### src/rtl/dma_read_engine.sv
// dma_read_engine
//   Responder for the dma_engineer_* weight-fetch interface. Accepts one
//   request (start beat address + beat count), issues beat reads to the
//   external memory port while keeping at most MAX_OUTSTANDING reads in
//   flight, and streams the returned beats back with a last-beat marker.
//
// Configuration macro: DMA_OUTPUT_REG_EN
//   defined   : dout/dout_en/dout_eop are registered (1-cycle latency from
//               mem_rd_dout_en); DRAIN ends after the registered eop beat.
//   undefined : dout/dout_en/dout_eop are a combinational path from the
//               memory read data (0-cycle latency).
//
// Ports:
//   clk, rst                  clock, synchronous active-high reset
//   dma_engineer_req          level request, held until ack
//   dma_engineer_start_addr   first beat address (valid with req)
//   dma_engineer_length       number of beats (valid with req)
//   dma_engineer_ack          one-cycle accept pulse
//   dma_engineer_dout(_en)    returned beat and its valid strobe
//   dma_engineer_dout_eop     final beat marker (only with dout_en)
//   mem_rd_en/rdy/addr        read command handshake and beat address
//   mem_rd_dout_en/dout       in-order read data return
module dma_read_engine #(
    parameter int ADDR_W          = 27,
    parameter int DATA_W          = 512,
    parameter int MAX_OUTSTANDING = 8
) (
    input  logic              clk,
    input  logic              rst,
    input  logic              dma_engineer_req,
    input  logic [ADDR_W-1:0] dma_engineer_start_addr,
    input  logic [ADDR_W-1:0] dma_engineer_length,
    output logic              dma_engineer_ack,
    output logic [DATA_W-1:0] dma_engineer_dout,
    output logic              dma_engineer_dout_en,
    output logic              dma_engineer_dout_eop,
    output logic              mem_rd_en,
    input  logic              mem_rd_rdy,
    output logic [ADDR_W-1:0] mem_rd_addr,
    input  logic              mem_rd_dout_en,
    input  logic [DATA_W-1:0] mem_rd_dout
);
    localparam int                OUT_W   = $clog2(MAX_OUTSTANDING) + 1;
    localparam logic [OUT_W-1:0]  OUT_MAX = OUT_W'(MAX_OUTSTANDING);
    localparam logic [OUT_W-1:0]  OUT_ONE = OUT_W'(1);
    localparam logic [ADDR_W-1:0] A_ONE   = ADDR_W'(1);

    typedef enum logic [1:0] {
        IDLE  = 2'd0,
        ACK   = 2'd1,
        ISSUE = 2'd2,
        DRAIN = 2'd3
    } state_t;

    state_t            state_r;
    logic [ADDR_W-1:0] remain_r;
    logic [ADDR_W-1:0] beats_r;
    logic [ADDR_W-1:0] rx_cnt_r;
    logic [OUT_W-1:0]  outstanding_r;

    logic              accept_s;
    logic              rx_valid_s;
    logic              last_beat_s;
    logic              drain_done_s;
    logic [ADDR_W-1:0] remain_next_s;
    logic [OUT_W-1:0]  outstanding_next_s;

    // Handshake decode and next-value arithmetic for the issue counters.
    always_comb begin
        accept_s    = mem_rd_en && mem_rd_rdy;
        // Returns outside an active transfer are dropped.
        rx_valid_s  = mem_rd_dout_en && ((state_r == ISSUE) || (state_r == DRAIN));
        last_beat_s = rx_valid_s && (rx_cnt_r == (beats_r - A_ONE));

        if (accept_s) begin
            remain_next_s = remain_r - A_ONE;
        end else begin
            remain_next_s = remain_r;
        end

        if (accept_s && !rx_valid_s) begin
            outstanding_next_s = outstanding_r + OUT_ONE;
        end else if (!accept_s && rx_valid_s && (outstanding_r != {OUT_W{1'b0}})) begin
            outstanding_next_s = outstanding_r - OUT_ONE;
        end else begin
            outstanding_next_s = outstanding_r;
        end

`ifdef DMA_OUTPUT_REG_EN
        // Leave DRAIN only once the registered eop beat is on the outputs.
        drain_done_s = dma_engineer_dout_en && dma_engineer_dout_eop;
`else
        drain_done_s = last_beat_s;
`endif
    end

    // Control FSM; mem_rd_addr doubles as the running beat address.
    always_ff @(posedge clk) begin
        if (rst) begin
            state_r          <= IDLE;
            remain_r         <= {ADDR_W{1'b0}};
            beats_r          <= {ADDR_W{1'b0}};
            rx_cnt_r         <= {ADDR_W{1'b0}};
            outstanding_r    <= {OUT_W{1'b0}};
            dma_engineer_ack <= 1'b0;
            mem_rd_en        <= 1'b0;
            mem_rd_addr      <= {ADDR_W{1'b0}};
        end else begin
            dma_engineer_ack <= 1'b0;
            case (state_r)
                IDLE: begin
                    mem_rd_en <= 1'b0;
                    if (dma_engineer_req) begin
                        mem_rd_addr      <= dma_engineer_start_addr;
                        remain_r         <= dma_engineer_length;
                        beats_r          <= dma_engineer_length;
                        rx_cnt_r         <= {ADDR_W{1'b0}};
                        outstanding_r    <= {OUT_W{1'b0}};
                        dma_engineer_ack <= 1'b1;
                        state_r          <= ACK;
                    end else begin
                        state_r <= IDLE;
                    end
                end
                ACK: begin
                    if (beats_r == {ADDR_W{1'b0}}) begin
                        mem_rd_en <= 1'b0;
                        state_r   <= IDLE;
                    end else begin
                        mem_rd_en <= 1'b1;
                        state_r   <= ISSUE;
                    end
                end
                ISSUE: begin
                    remain_r      <= remain_next_s;
                    outstanding_r <= outstanding_next_s;
                    if (accept_s) begin
                        mem_rd_addr <= mem_rd_addr + A_ONE;
                    end
                    if (rx_valid_s) begin
                        rx_cnt_r <= rx_cnt_r + A_ONE;
                    end
                    // Registered command valid: look ahead at next-cycle counters.
                    mem_rd_en <= (remain_next_s != {ADDR_W{1'b0}}) &&
                                 (outstanding_next_s < OUT_MAX);
                    if (accept_s && (remain_r == A_ONE)) begin
                        state_r <= DRAIN;
                    end else begin
                        state_r <= ISSUE;
                    end
                end
                DRAIN: begin
                    mem_rd_en     <= 1'b0;
                    outstanding_r <= outstanding_next_s;
                    if (rx_valid_s) begin
                        rx_cnt_r <= rx_cnt_r + A_ONE;
                    end
                    if (drain_done_s) begin
                        state_r <= IDLE;
                    end else begin
                        state_r <= DRAIN;
                    end
                end
                default: begin
                    mem_rd_en <= 1'b0;
                    state_r   <= IDLE;
                end
            endcase
        end
    end

`ifdef DMA_OUTPUT_REG_EN
    // Registered beat output stage.
    always_ff @(posedge clk) begin
        if (rst) begin
            dma_engineer_dout     <= {DATA_W{1'b0}};
            dma_engineer_dout_en  <= 1'b0;
            dma_engineer_dout_eop <= 1'b0;
        end else begin
            dma_engineer_dout_en  <= rx_valid_s;
            dma_engineer_dout_eop <= last_beat_s;
            if (rx_valid_s) begin
                dma_engineer_dout <= mem_rd_dout;
            end
        end
    end
`else
    // Combinational beat pass-through, gated by transfer state.
    always_comb begin
        dma_engineer_dout     = mem_rd_dout;
        dma_engineer_dout_en  = rx_valid_s;
        dma_engineer_dout_eop = last_beat_s;
    end
`endif

endmodule

### config.mk
export PLATFORM = asap7
export DESIGN_NAME = dma_read_engine
export DESIGN_NICKNAME = d
export VERILOG_FILES = /design/src/rtl/dma_read_engine.sv
export SDC_FILE = /design/constraint.sdc
export NUM_CORES = 1
export LEC_CHECK = 0
export BUFFER_PORTS_ARGS = -buffer_cell BUFx2_ASAP7_75t_R
export CORE_AREA = 0.8 0.8 37.3 37.5
export CORNER = TC
export DETAILED_ROUTE_END_ITERATION = 7
export DIE_AREA = 0 0 38.1 38.3
export HOLD_SLACK_MARGIN = 15.0
export PLACE_DENSITY_LB_ADDON = 0.12
export SYNTH_ARGS = -nofsm -noshare
export SYNTH_HDL_FRONTEND = slang
export SYNTH_SLANG_ARGS = --single-unit
### constraint.sdc
# times in ps, capacitances in fF
create_clock -name clk -period 450 [get_ports clk]
set_input_delay 45 -clock clk [delete_from_list [all_inputs] [get_ports clk]]
set_output_delay 45 -clock clk [all_outputs]
set_load 0.5 [all_outputs]
Word-level counts from Yosys, hierarchy flattened
Index checks and enable logic that the tools add are counted.
W data, S select, Z words.
- logic and storage cells: 70
- input port bits: 571
- flip-flop bits (word level): 116
- output and inout bits: 543
- order comparisons: 1
- equal/unequal tests: 8
- reductions and logical operators: 25
- bitwise logic cells: 1
- mux-type cells: 21
- add/subtract/negate cells: 6
- operators with widths (operator ; number):
    $mux W27 ; 6
    $pmux W27 S2 ; 3
    $add A27 B1 Y27 const B ; 2
    $sub A27 B1 Y27 const B ; 2
    $eq A27 B1 Y1 const B ; 1
    $eq A27 B27 Y1 ; 1
    $logic_not A27 Y1 ; 1
    $reduce_bool A27 Y1 ; 1
    $mux W4 ; 3
    $logic_and A1 B1 Y1 ; 8
    $pmux W2 S4 ; 1
    $pmux W4 S2 ; 1
    $reduce_and A2 Y1 ; 3
    $reduce_and A3 Y1 ; 2
    $reduce_or A2 Y1 ; 3
    $add A4 B1 Y4 const B ; 1
    $eq A2 B2 Y1 const B ; 2
    $lt A4 B4 Y1 const B ; 1
    $mux W1 ; 4
    $mux W2 ; 2
    $ne A2 B2 Y1 const B ; 2
    $reduce_bool A2 Y1 ; 2
    $reduce_bool A4 Y1 ; 1
    $sub A4 B1 Y4 const B ; 1
    other kinds (7) ; 8

Longest topological paths before layout
Gate-level depths: netlist (run 1).
- depth after elaboration: 10
- gate-level depth with buffers: 10
- mapped depth without buffers: 8

Least setup slack after synthesis (run 1)
No wires, ideal clock.
- path type: register to register
- from: register mem_rd_addr[0]
- to: register mem_rd_addr[24]
- clock period less this slack: 402.4 ps
- slack: 47.6 ps
- stages on the path, launching flop included: 9
- arrival time: 382.0 ps
- path buffers: 1
- cell sequence: DFFHQNx1 > OR5x1 > OR5x1 > BUFx3 > OR3x1 > OR4x1 > OR5x1 > OAI21x1 > AO32x1
- longest elaborated chain between the ends: 3
- RTL lines (item ; RTL line ; text):
    from (decl) ; 39 ; output logic [ADDR_W-1:0] mem_rd_addr,
    from (signal assigned) ; 107 ; mem_rd_addr <= {ADDR_W{1'b0}};
    from (signal assigned) ; 114 ; mem_rd_addr <= dma_engineer_start_addr;
    from (signal assigned) ; 138 ; mem_rd_addr <= mem_rd_addr + A_ONE;
    $add A27 B1 Y27 ; 138 ;
    $mux W27 ; 137 ; if (accept_s) begin
    $pmux W27 S2 ; 110 ; case (state_r)
Every way passes these cells. The select of a mux whose other input is x is not followed.
A chain may end at the register's enable or synchronous reset.

Worst setup path in the final report (run 1)
- from: register beats_r[16]
- to: output dma_engineer_dout_eop
- longest elaborated chain between the ends: 3
- RTL lines (item ; RTL line ; text):
    from (decl) ; 57 ; logic [ADDR_W-1:0] beats_r;
    from (signal assigned) ; 102 ; beats_r <= {ADDR_W{1'b0}};
    from (signal assigned) ; 116 ; beats_r <= dma_engineer_length;
    $sub A27 B1 Y27 ; 73 ; last_beat_s = rx_valid_s && (rx_cnt_r == (beats_r - A_ONE));
    $eq A27 B27 Y1 ; 73 ;
    $logic_and A1 B1 Y1 ; 73 ;
    to (decl) ; 36 ; output logic dma_engineer_dout_eop,
Every way passes these cells.

==> flow_summary_export.csv, run 1 <==
group,metric,value,unit
timing,setup_viol,1,
clock_network,htree_num_levels,4,
setup_path,cp_max_fo,4,
detailed_routing,via_per_inst,7.201,
clock_network,cts.clk_slew.worst_paths,14,ps
floorplan,fp.dieW,38.10,um
timing,period_share,101.4,%
grt,grt_pass1_vias,9896,
worst_hold_path,hold_path.class,"in2reg",
grt,grt_max_degree,55,
cells_and_area,drive_above_1_share,41.77,%
clock_network,cts.sinks,116,
synth,yosysSeqAreaShare,22.10,%
synth,syn_nets,2043,
clock_network,clock_latency,85,ps
cells_and_area,stdcell_area,149.0,um^2
clock_network,cts_root_buf,"BUFx8",
cells_and_area,diodes,0,
pwr,total_power,1.255,mW
timing,fin_skew,10.83,ps
pwr,power_density,8420,nW/um^2
floorplan,design.core.area,1329,um^2
setup_path,startpoint_type,"flop",
floorplan,dieArea,1459,um^2
synth,ys_types,31,
synth,syn-cell-area,153.1,um^2
timing,worst_pin_slew,200.1,ps
timing,slew_headroom,37.47,%
timing,rsz0062_at_grt,"true",
place,dp_hpwl,3.690,mm
detailed_routing,ant_nets,0,
floorplan,die_height,38.30,um
detailed_routing,num_vias,10794,
grt,track_usage,3.980,%
setup_path,worstPathRequired,405,ps
setup_path,critPathCaptureType,"output pin",
cells_and_area,utilization,11.21,%
clock_network,cts_buffer_depth,2,
floorplan,num_rows,135,
setup_path,r2r-start,"mem_rd_addr[3]$_SDFFE_PP0P_",
synth,synth_warnings,1,
clock_network,cts_tree,"built",
setup_path,rr_endpoint,"mem_rd_addr[24]$_SDFFE_PP0P_",
cells_and_area,fin_nets,1719,
detailed_routing,drt_iter0_markers,204,
synth,ys_seq_elements,116,
setup_path,rrSetupSlack,49,ps
setup_path,critPathKind,"reg2out",
floorplan,boundaryPins,1114,
floorplan,initial_core_util,11.52,%
setup_path,crit_arrival,411,ps
synth,syn_inst,1472,
detailed_routing,drc,0,
pwr,leakage,127.9,nW
setup_path,critPathCapture,"dma_engineer_dout_eop",
setup_path,crit_start,"beats_r[16]$_SDFFE_PP0P_",
run_status,failed_checks,"negative setup slack",
place,io_buffers,89,
detailed_routing,routed_wl,4.889,mm
pwr,vdd_drop_max,3775,uV
timing,hold_viol,0,
grt,overflow,0,
cells_and_area,syn2layout_area_growth,-2.676,%
run_status,outcome,"complete, but fails checks",
synth,postSynthAreaPerCell,0.1040,um^2
place,place_area,131.3,um^2
place,gp_congestion,0.5212,
timing,layout_setup_ws,-6.196,ps
clock_network,cts_made_buffers,17,
timing,drv_slew,0,
detailed_routing,first_pass_iters,6,
timing,clock.fmax,2.192,GHz
timing,min_period,456.2,ps
setup_path,rr_worst_depth,7,
job,drv_cap,0,
detailed_routing,wl_per_cell,3.262,um
grt,grt_pass1_wl,6.733,mm
## flip-flops by register name (all words and copies together) (netlist names)
name              flops
beats_r              27
remain_r             27
outstanding_r         4
mem_rd_addr          27
dma_engineer_ack      1
mem_rd_en             1
state_r               2
rx_cnt_r             27
## stage by stage
step	hold WS [ps]	cells	worst slack, ps	setup TNS, ps
floorplan	64.40	1472	47.61	0
global placement	71.98	1364	35.60	0
detailed placement	73.03	1364	35.44	0
CTS	15.33	1498	-18.66	-18.66
global route	15.39	1499	-28.19	-28.19
finish	20.46	1499	-6.196	-6.196
## final cells by class
cell class | instances | area, um^2
tap | 338 | 9.856
inverter | 114 | 5.001
multi-input combinational | 666 | 72.78
clock inverter | 10 | 1.720
sequential | 116 | 33.83
fill | 5145 | 1180
timing repair buffer | 233 | 18.31
clock buffer | 22 | 7.494
## Yosys cell counts
cell	number	area (um^2)
OA21x2	32	3.266
XOR2x2	35	5.613
OA22x2	1	0.1458
AO22x1	12	1.575
BUFx2	575	41.92
OA31x2	1	0.2187
AND5x1	15	1.750
OAI22x1	2	0.2916
OR4x1	26	2.654
AND4x1	33	3.368
XNOR2x2	41	6.576
NOR2x1	33	2.887
AOI211x1	2	0.3499
OR2x2	14	1.225
NAND3x1	5	0.8019
AO21x1	59	5.161
NOR3x1	2	0.3208
BUFx3	1	0.08748
DFFHQNx1	116	33.83
AO32x1	17	1.983
NAND2x1	71	6.211
AND2x2	45	3.937
AOI21x1	20	2.333
INVx1	114	4.986
OR5x1	12	1.400
OA211x2	43	5.016
AO211x2	1	0.2333
AND3x1	59	5.161
OR3x1	34	2.974
AO221x1	30	4.374
OAI21x1	21	2.449
## layer usage
layer	track usage, %	wire length, um
M2	8.337	1920
M3	7.012	2069
M4	1.916	408
M5	1.500	318
M6	1.501	160
M7	0.07915	12
## worst max-delay path, stage by stage, from the launching register on
cell	delay (ps)
DFFHQNx1	66
AND5x2	46
AND4x1	37
AND4x1	35
XNOR2x2	39
AOI211x1	14
AND4x1	31
AND5x1	39
BUFx3	20
## logic make-up after synthesis
logic type	after synthesis	synth area share, %
AOI/OAI and AO/OA	241	17.90
xor gates and xnor gates	76	7.962
buffers and inverters	690	30.70
DFF	116	22.10
and+or+nand+nor	349	21.35
## worst min-delay path by stage
stage	endpoint	depth (start not counted)	start	slack, ps
6_report	remain_r[4]$_SDFFE_PP0P_	4	dma_engineer_req	20
2_1_floorplan	beats_r[0]$_SDFFE_PP0P_	1	dma_engineer_length[0]	64
5_1_grt	remain_r[4]$_SDFFE_PP0P_	4	dma_engineer_req	15
4_1_cts	mem_rd_addr[11]$_SDFFE_PP0P_	4	rst	15
3_3_place_gp	rx_cnt_r[25]$_SDFFE_PP0P_	2	rx_cnt_r[25]$_SDFFE_PP0P_	72
3_5_place_dp	rx_cnt_r[25]$_SDFFE_PP0P_	2	rx_cnt_r[25]$_SDFFE_PP0P_	73
## placed cells by master, fill, tap and decap left out, types with 7 or more instances in the layout
cell type,instances
AO221x1,30
BUFx2,170
AOI21x1,20
OR3x1,34
INVx1,113
OAI21x1,21
NAND2x1,71
OA211x2,43
BUFx6f,7
XNOR2x2,41
BUFx16f,16
AND4x1,31
AO21x1,59
AND3x1,56
BUFx3,56
OA21x2,32
NOR2x1,33
AO22x1,12
AO32x1,17
OR5x1,12
OR2x2,14
XOR2x2,35
DFFHQNx1,116
AND2x2,44
AND5x1,14
OR4x1,26
## where the power goes
part	leakage [nW]	switching, mW	internal, mW	total [mW]
combinational	88.6	0.153	0.163	0.316
sequential	26.0	0.0282	0.342	0.371
clock	13.4	0.191	0.377	0.568
## what timing repair did
item | 4_1_cts | 5_1_grt
gates resized for setup | 12 | 0
hold buffers | 81 | 1
pin swaps | 13 | 6
endpoints found under the setup margin | 1 | 1
setup buffers | 21 | 0
hold endpoints to repair | 58 | 1
Power figures use the tool's default switching activity.
==> run 2: changes to the inputs <==
- CTS_CLUSTER_SIZE: not set -> 16
- GPL_TIMING_DRIVEN: not set -> 0
==> run 2 against run 1 <==
Compared with the run above: the flow still finishes with violations (negative setup slack); maximum frequency is 3.4% lower; die area stayed put; register-to-register slack worse by 37 ps; critical endpoint unchanged.
==> flow_summary_export.csv, run 2 (synthesized netlist as in run 1, its figures left out) <==
group,metric,value,unit
run_status,outcome,"complete, but fails checks",
run_status,failed_checks,"negative setup slack",
timing,clock.fmax,2.117,GHz
clock_network,cts_buffer_depth,2,
cells_and_area,fin_nets,2760,
clock_network,cts_tree,"built",
floorplan,design.core.area,1329,um^2
timing,fin_skew,9.142,ps
detailed_routing,dr_wl_m4,787,um
detailed_routing,drc,0,
timing,slew_headroom,74.88,%
floorplan,boundaryPins,1114,
setup_path,critPathCaptureType,"output pin",
detailed_routing,num_vias,15694,
job,drv_cap,0,
cells_and_area,drive_above_1_share,69.44,%
setup_path,rr_endpoint,"mem_rd_addr[24]$_SDFFE_PP0P_",
detailed_routing,via_per_inst,6.179,
setup_path,rrSetupSlack,12,ps
timing,worst_pin_slew,80.37,ps
setup_path,r2r-start,"mem_rd_addr[0]$_SDFFE_PP0P_",
grt,overflow,0,
grt,track_usage,5.115,%
setup_path,rr_worst_depth,8,
place,dp_slack,-3.985,ps
worst_hold_path,holdPathEnd,"beats_r[26]$_SDFFE_PP0P_",
detailed_routing,routed_wl,6.585,mm
timing,drv_slew,0,
pwr,leakage,197.9,nW
place,dp_hpwl,5.592,mm
setup_path,crit_arrival,427,ps
floorplan,fp.dieW,38.10,um
floorplan,die_height,38.30,um
cells_and_area,final_common_cell,"BUFx2",
timing,hold_viol,0,
worst_hold_path,hp-start,"dma_engineer_length[26]",
pwr,vdd_drop_max,2880,uV
cells_and_area,n_fill_cell,5656,
grt,grt_pass1_wl,9.040,mm
timing,rsz0062_at_grt,"true",
clock_network,cts_made_buffers,17,
clock_network,cts_root_buf,"BUFx8",
clock_network,cts.sinks,116,
timing,layout_setup_ws,-22.40,ps
setup_path,startpoint_type,"flop",
floorplan,initial_core_util,11.52,%
floorplan,dieArea,1459,um^2
cells_and_area,syn2layout_area_growth,46.27,%
place,io_buffers,601,
pwr,power_density,6211,nW/um^2
cells_and_area,utilization,16.85,%
floorplan,num_rows,135,
setup_path,worstPathRequired,405,ps
cells_and_area,diodes,0,
timing,period_share,105.0,%
detailed_routing,ant_nets,0,
timing,setup-tns-final,-22.40,ps
timing,hold_ws,21.01,ps
detailed_routing,m3_length,2.782,mm
detailed_routing,drt_iter0_markers,245,
cells_and_area,mostFrequentLayoutCells,"1233 x BUFx2, 114 x INVx1, 114 x DFFHQNx1",
detailed_routing,drt-m2-wl,2.406,mm
clock_network,htree_num_levels,4,
place,gp_congestion,0.5642,
setup_path,cp_max_fo,7,
pwr,total_power,1.391,mW
timing,min_period,472.4,ps
clock_network,clock_latency,85,ps
worst_hold_path,hold_path_depth,3,
cells_and_area,stdcell_area,223.9,um^2
cells_and_area,fin_cells,2540,
setup_path,critPathKind,"reg2out",
clock_network,cts.clk_slew.worst_paths,13,ps
timing,setup_viol,1,
grt,grt_pass1_vias,15657,
place,place_area,206.8,um^2
grt,grt_max_degree,17,
detailed_routing,wl_per_cell,2.593,um
place,dp.cells,2411,
worst_hold_path,hold_path.class,"in2reg",
detailed_routing,first_pass_iters,4,
-- run 2: cell count changes in the layout (fill, tap and decap cells not counted), sizes merged --
cell / change
INV: -1
BUF: +1043
CKINVDC: -1
-- run 2: worst max-delay path by stage --
stage | slack [ps] | to | cells after the start | start
floorplan | 48 | mem_rd_addr[24]$_SDFFE_PP0P_ | 8 | mem_rd_addr[0]$_SDFFE_PP0P_
global placement | -5 | dma_engineer_dout_eop | 9 | beats_r[0]$_SDFFE_PP0P_
detailed placement | -4 | dma_engineer_dout_eop | 9 | beats_r[0]$_SDFFE_PP0P_
CTS | -37 | dma_engineer_dout_eop | 10 | beats_r[4]$_SDFFE_PP0P_
global route | -43 | dma_engineer_dout_eop | 9 | beats_r[0]$_SDFFE_PP0P_
finish | -22 | dma_engineer_dout_eop | 8 | beats_r[15]$_SDFFE_PP0P_
-- run 2: report_power, final --
part / internal [mW] / total, mW / switching (mW)
combinational: 0.278 / 0.472 / 0.194
sequential: 0.343 / 0.372 / 0.0293
clock: 0.365 / 0.547 / 0.182
-- run 2: worst max-delay path, cell delays in order (launching register included) --
cell      delay, ps
DFFHQNx1         74
AND3x2           44
AND2x2           33
AND5x1           45
XNOR2x2          25
AND4x1           33
AND4x1           30
AND5x1           39
BUFx3            20
-- run 2: final cells by class --
type	count	area (um^2)	area share, %
sequential	116	33.85	15.12
multi-input combinational	666	72.77	32.50
clock buffer	24	7.450	3.327
tap	338	9.856	4.402
timing repair buffer	699	51.53	23.01
inverter	114	4.986	2.227
buffer	575	42.25	18.87
clock inverter	8	1.225	0.5469
-- run 2: repair_timing --
action / in CTS / in global routing
cloned: 0 / 0
endpoints found under the setup margin: 1 / 1
gates resized for setup: 25 / 0
hold endpoints to repair: 50 / 0
pin swaps: 12 / 7
setup buffers: 33 / 1
hold buffers: 64 / 0
-- run 2: layer usage --
| metal | GRT usage, % | share of wire (%) | up-vias |
|---|---|---|---|
| M1 | - | - | 5867 |
| M6 | 0 | 0 | 0 |
| M3 | 9.260 | 42 | 1442 |
| M2 | 10.48 | 37 | 7735 |
| M7 | 0 | 0 | - |
| M5 | 2.980 | 9.2 | 2 |
| M4 | 2.625 | 12 | 648 |
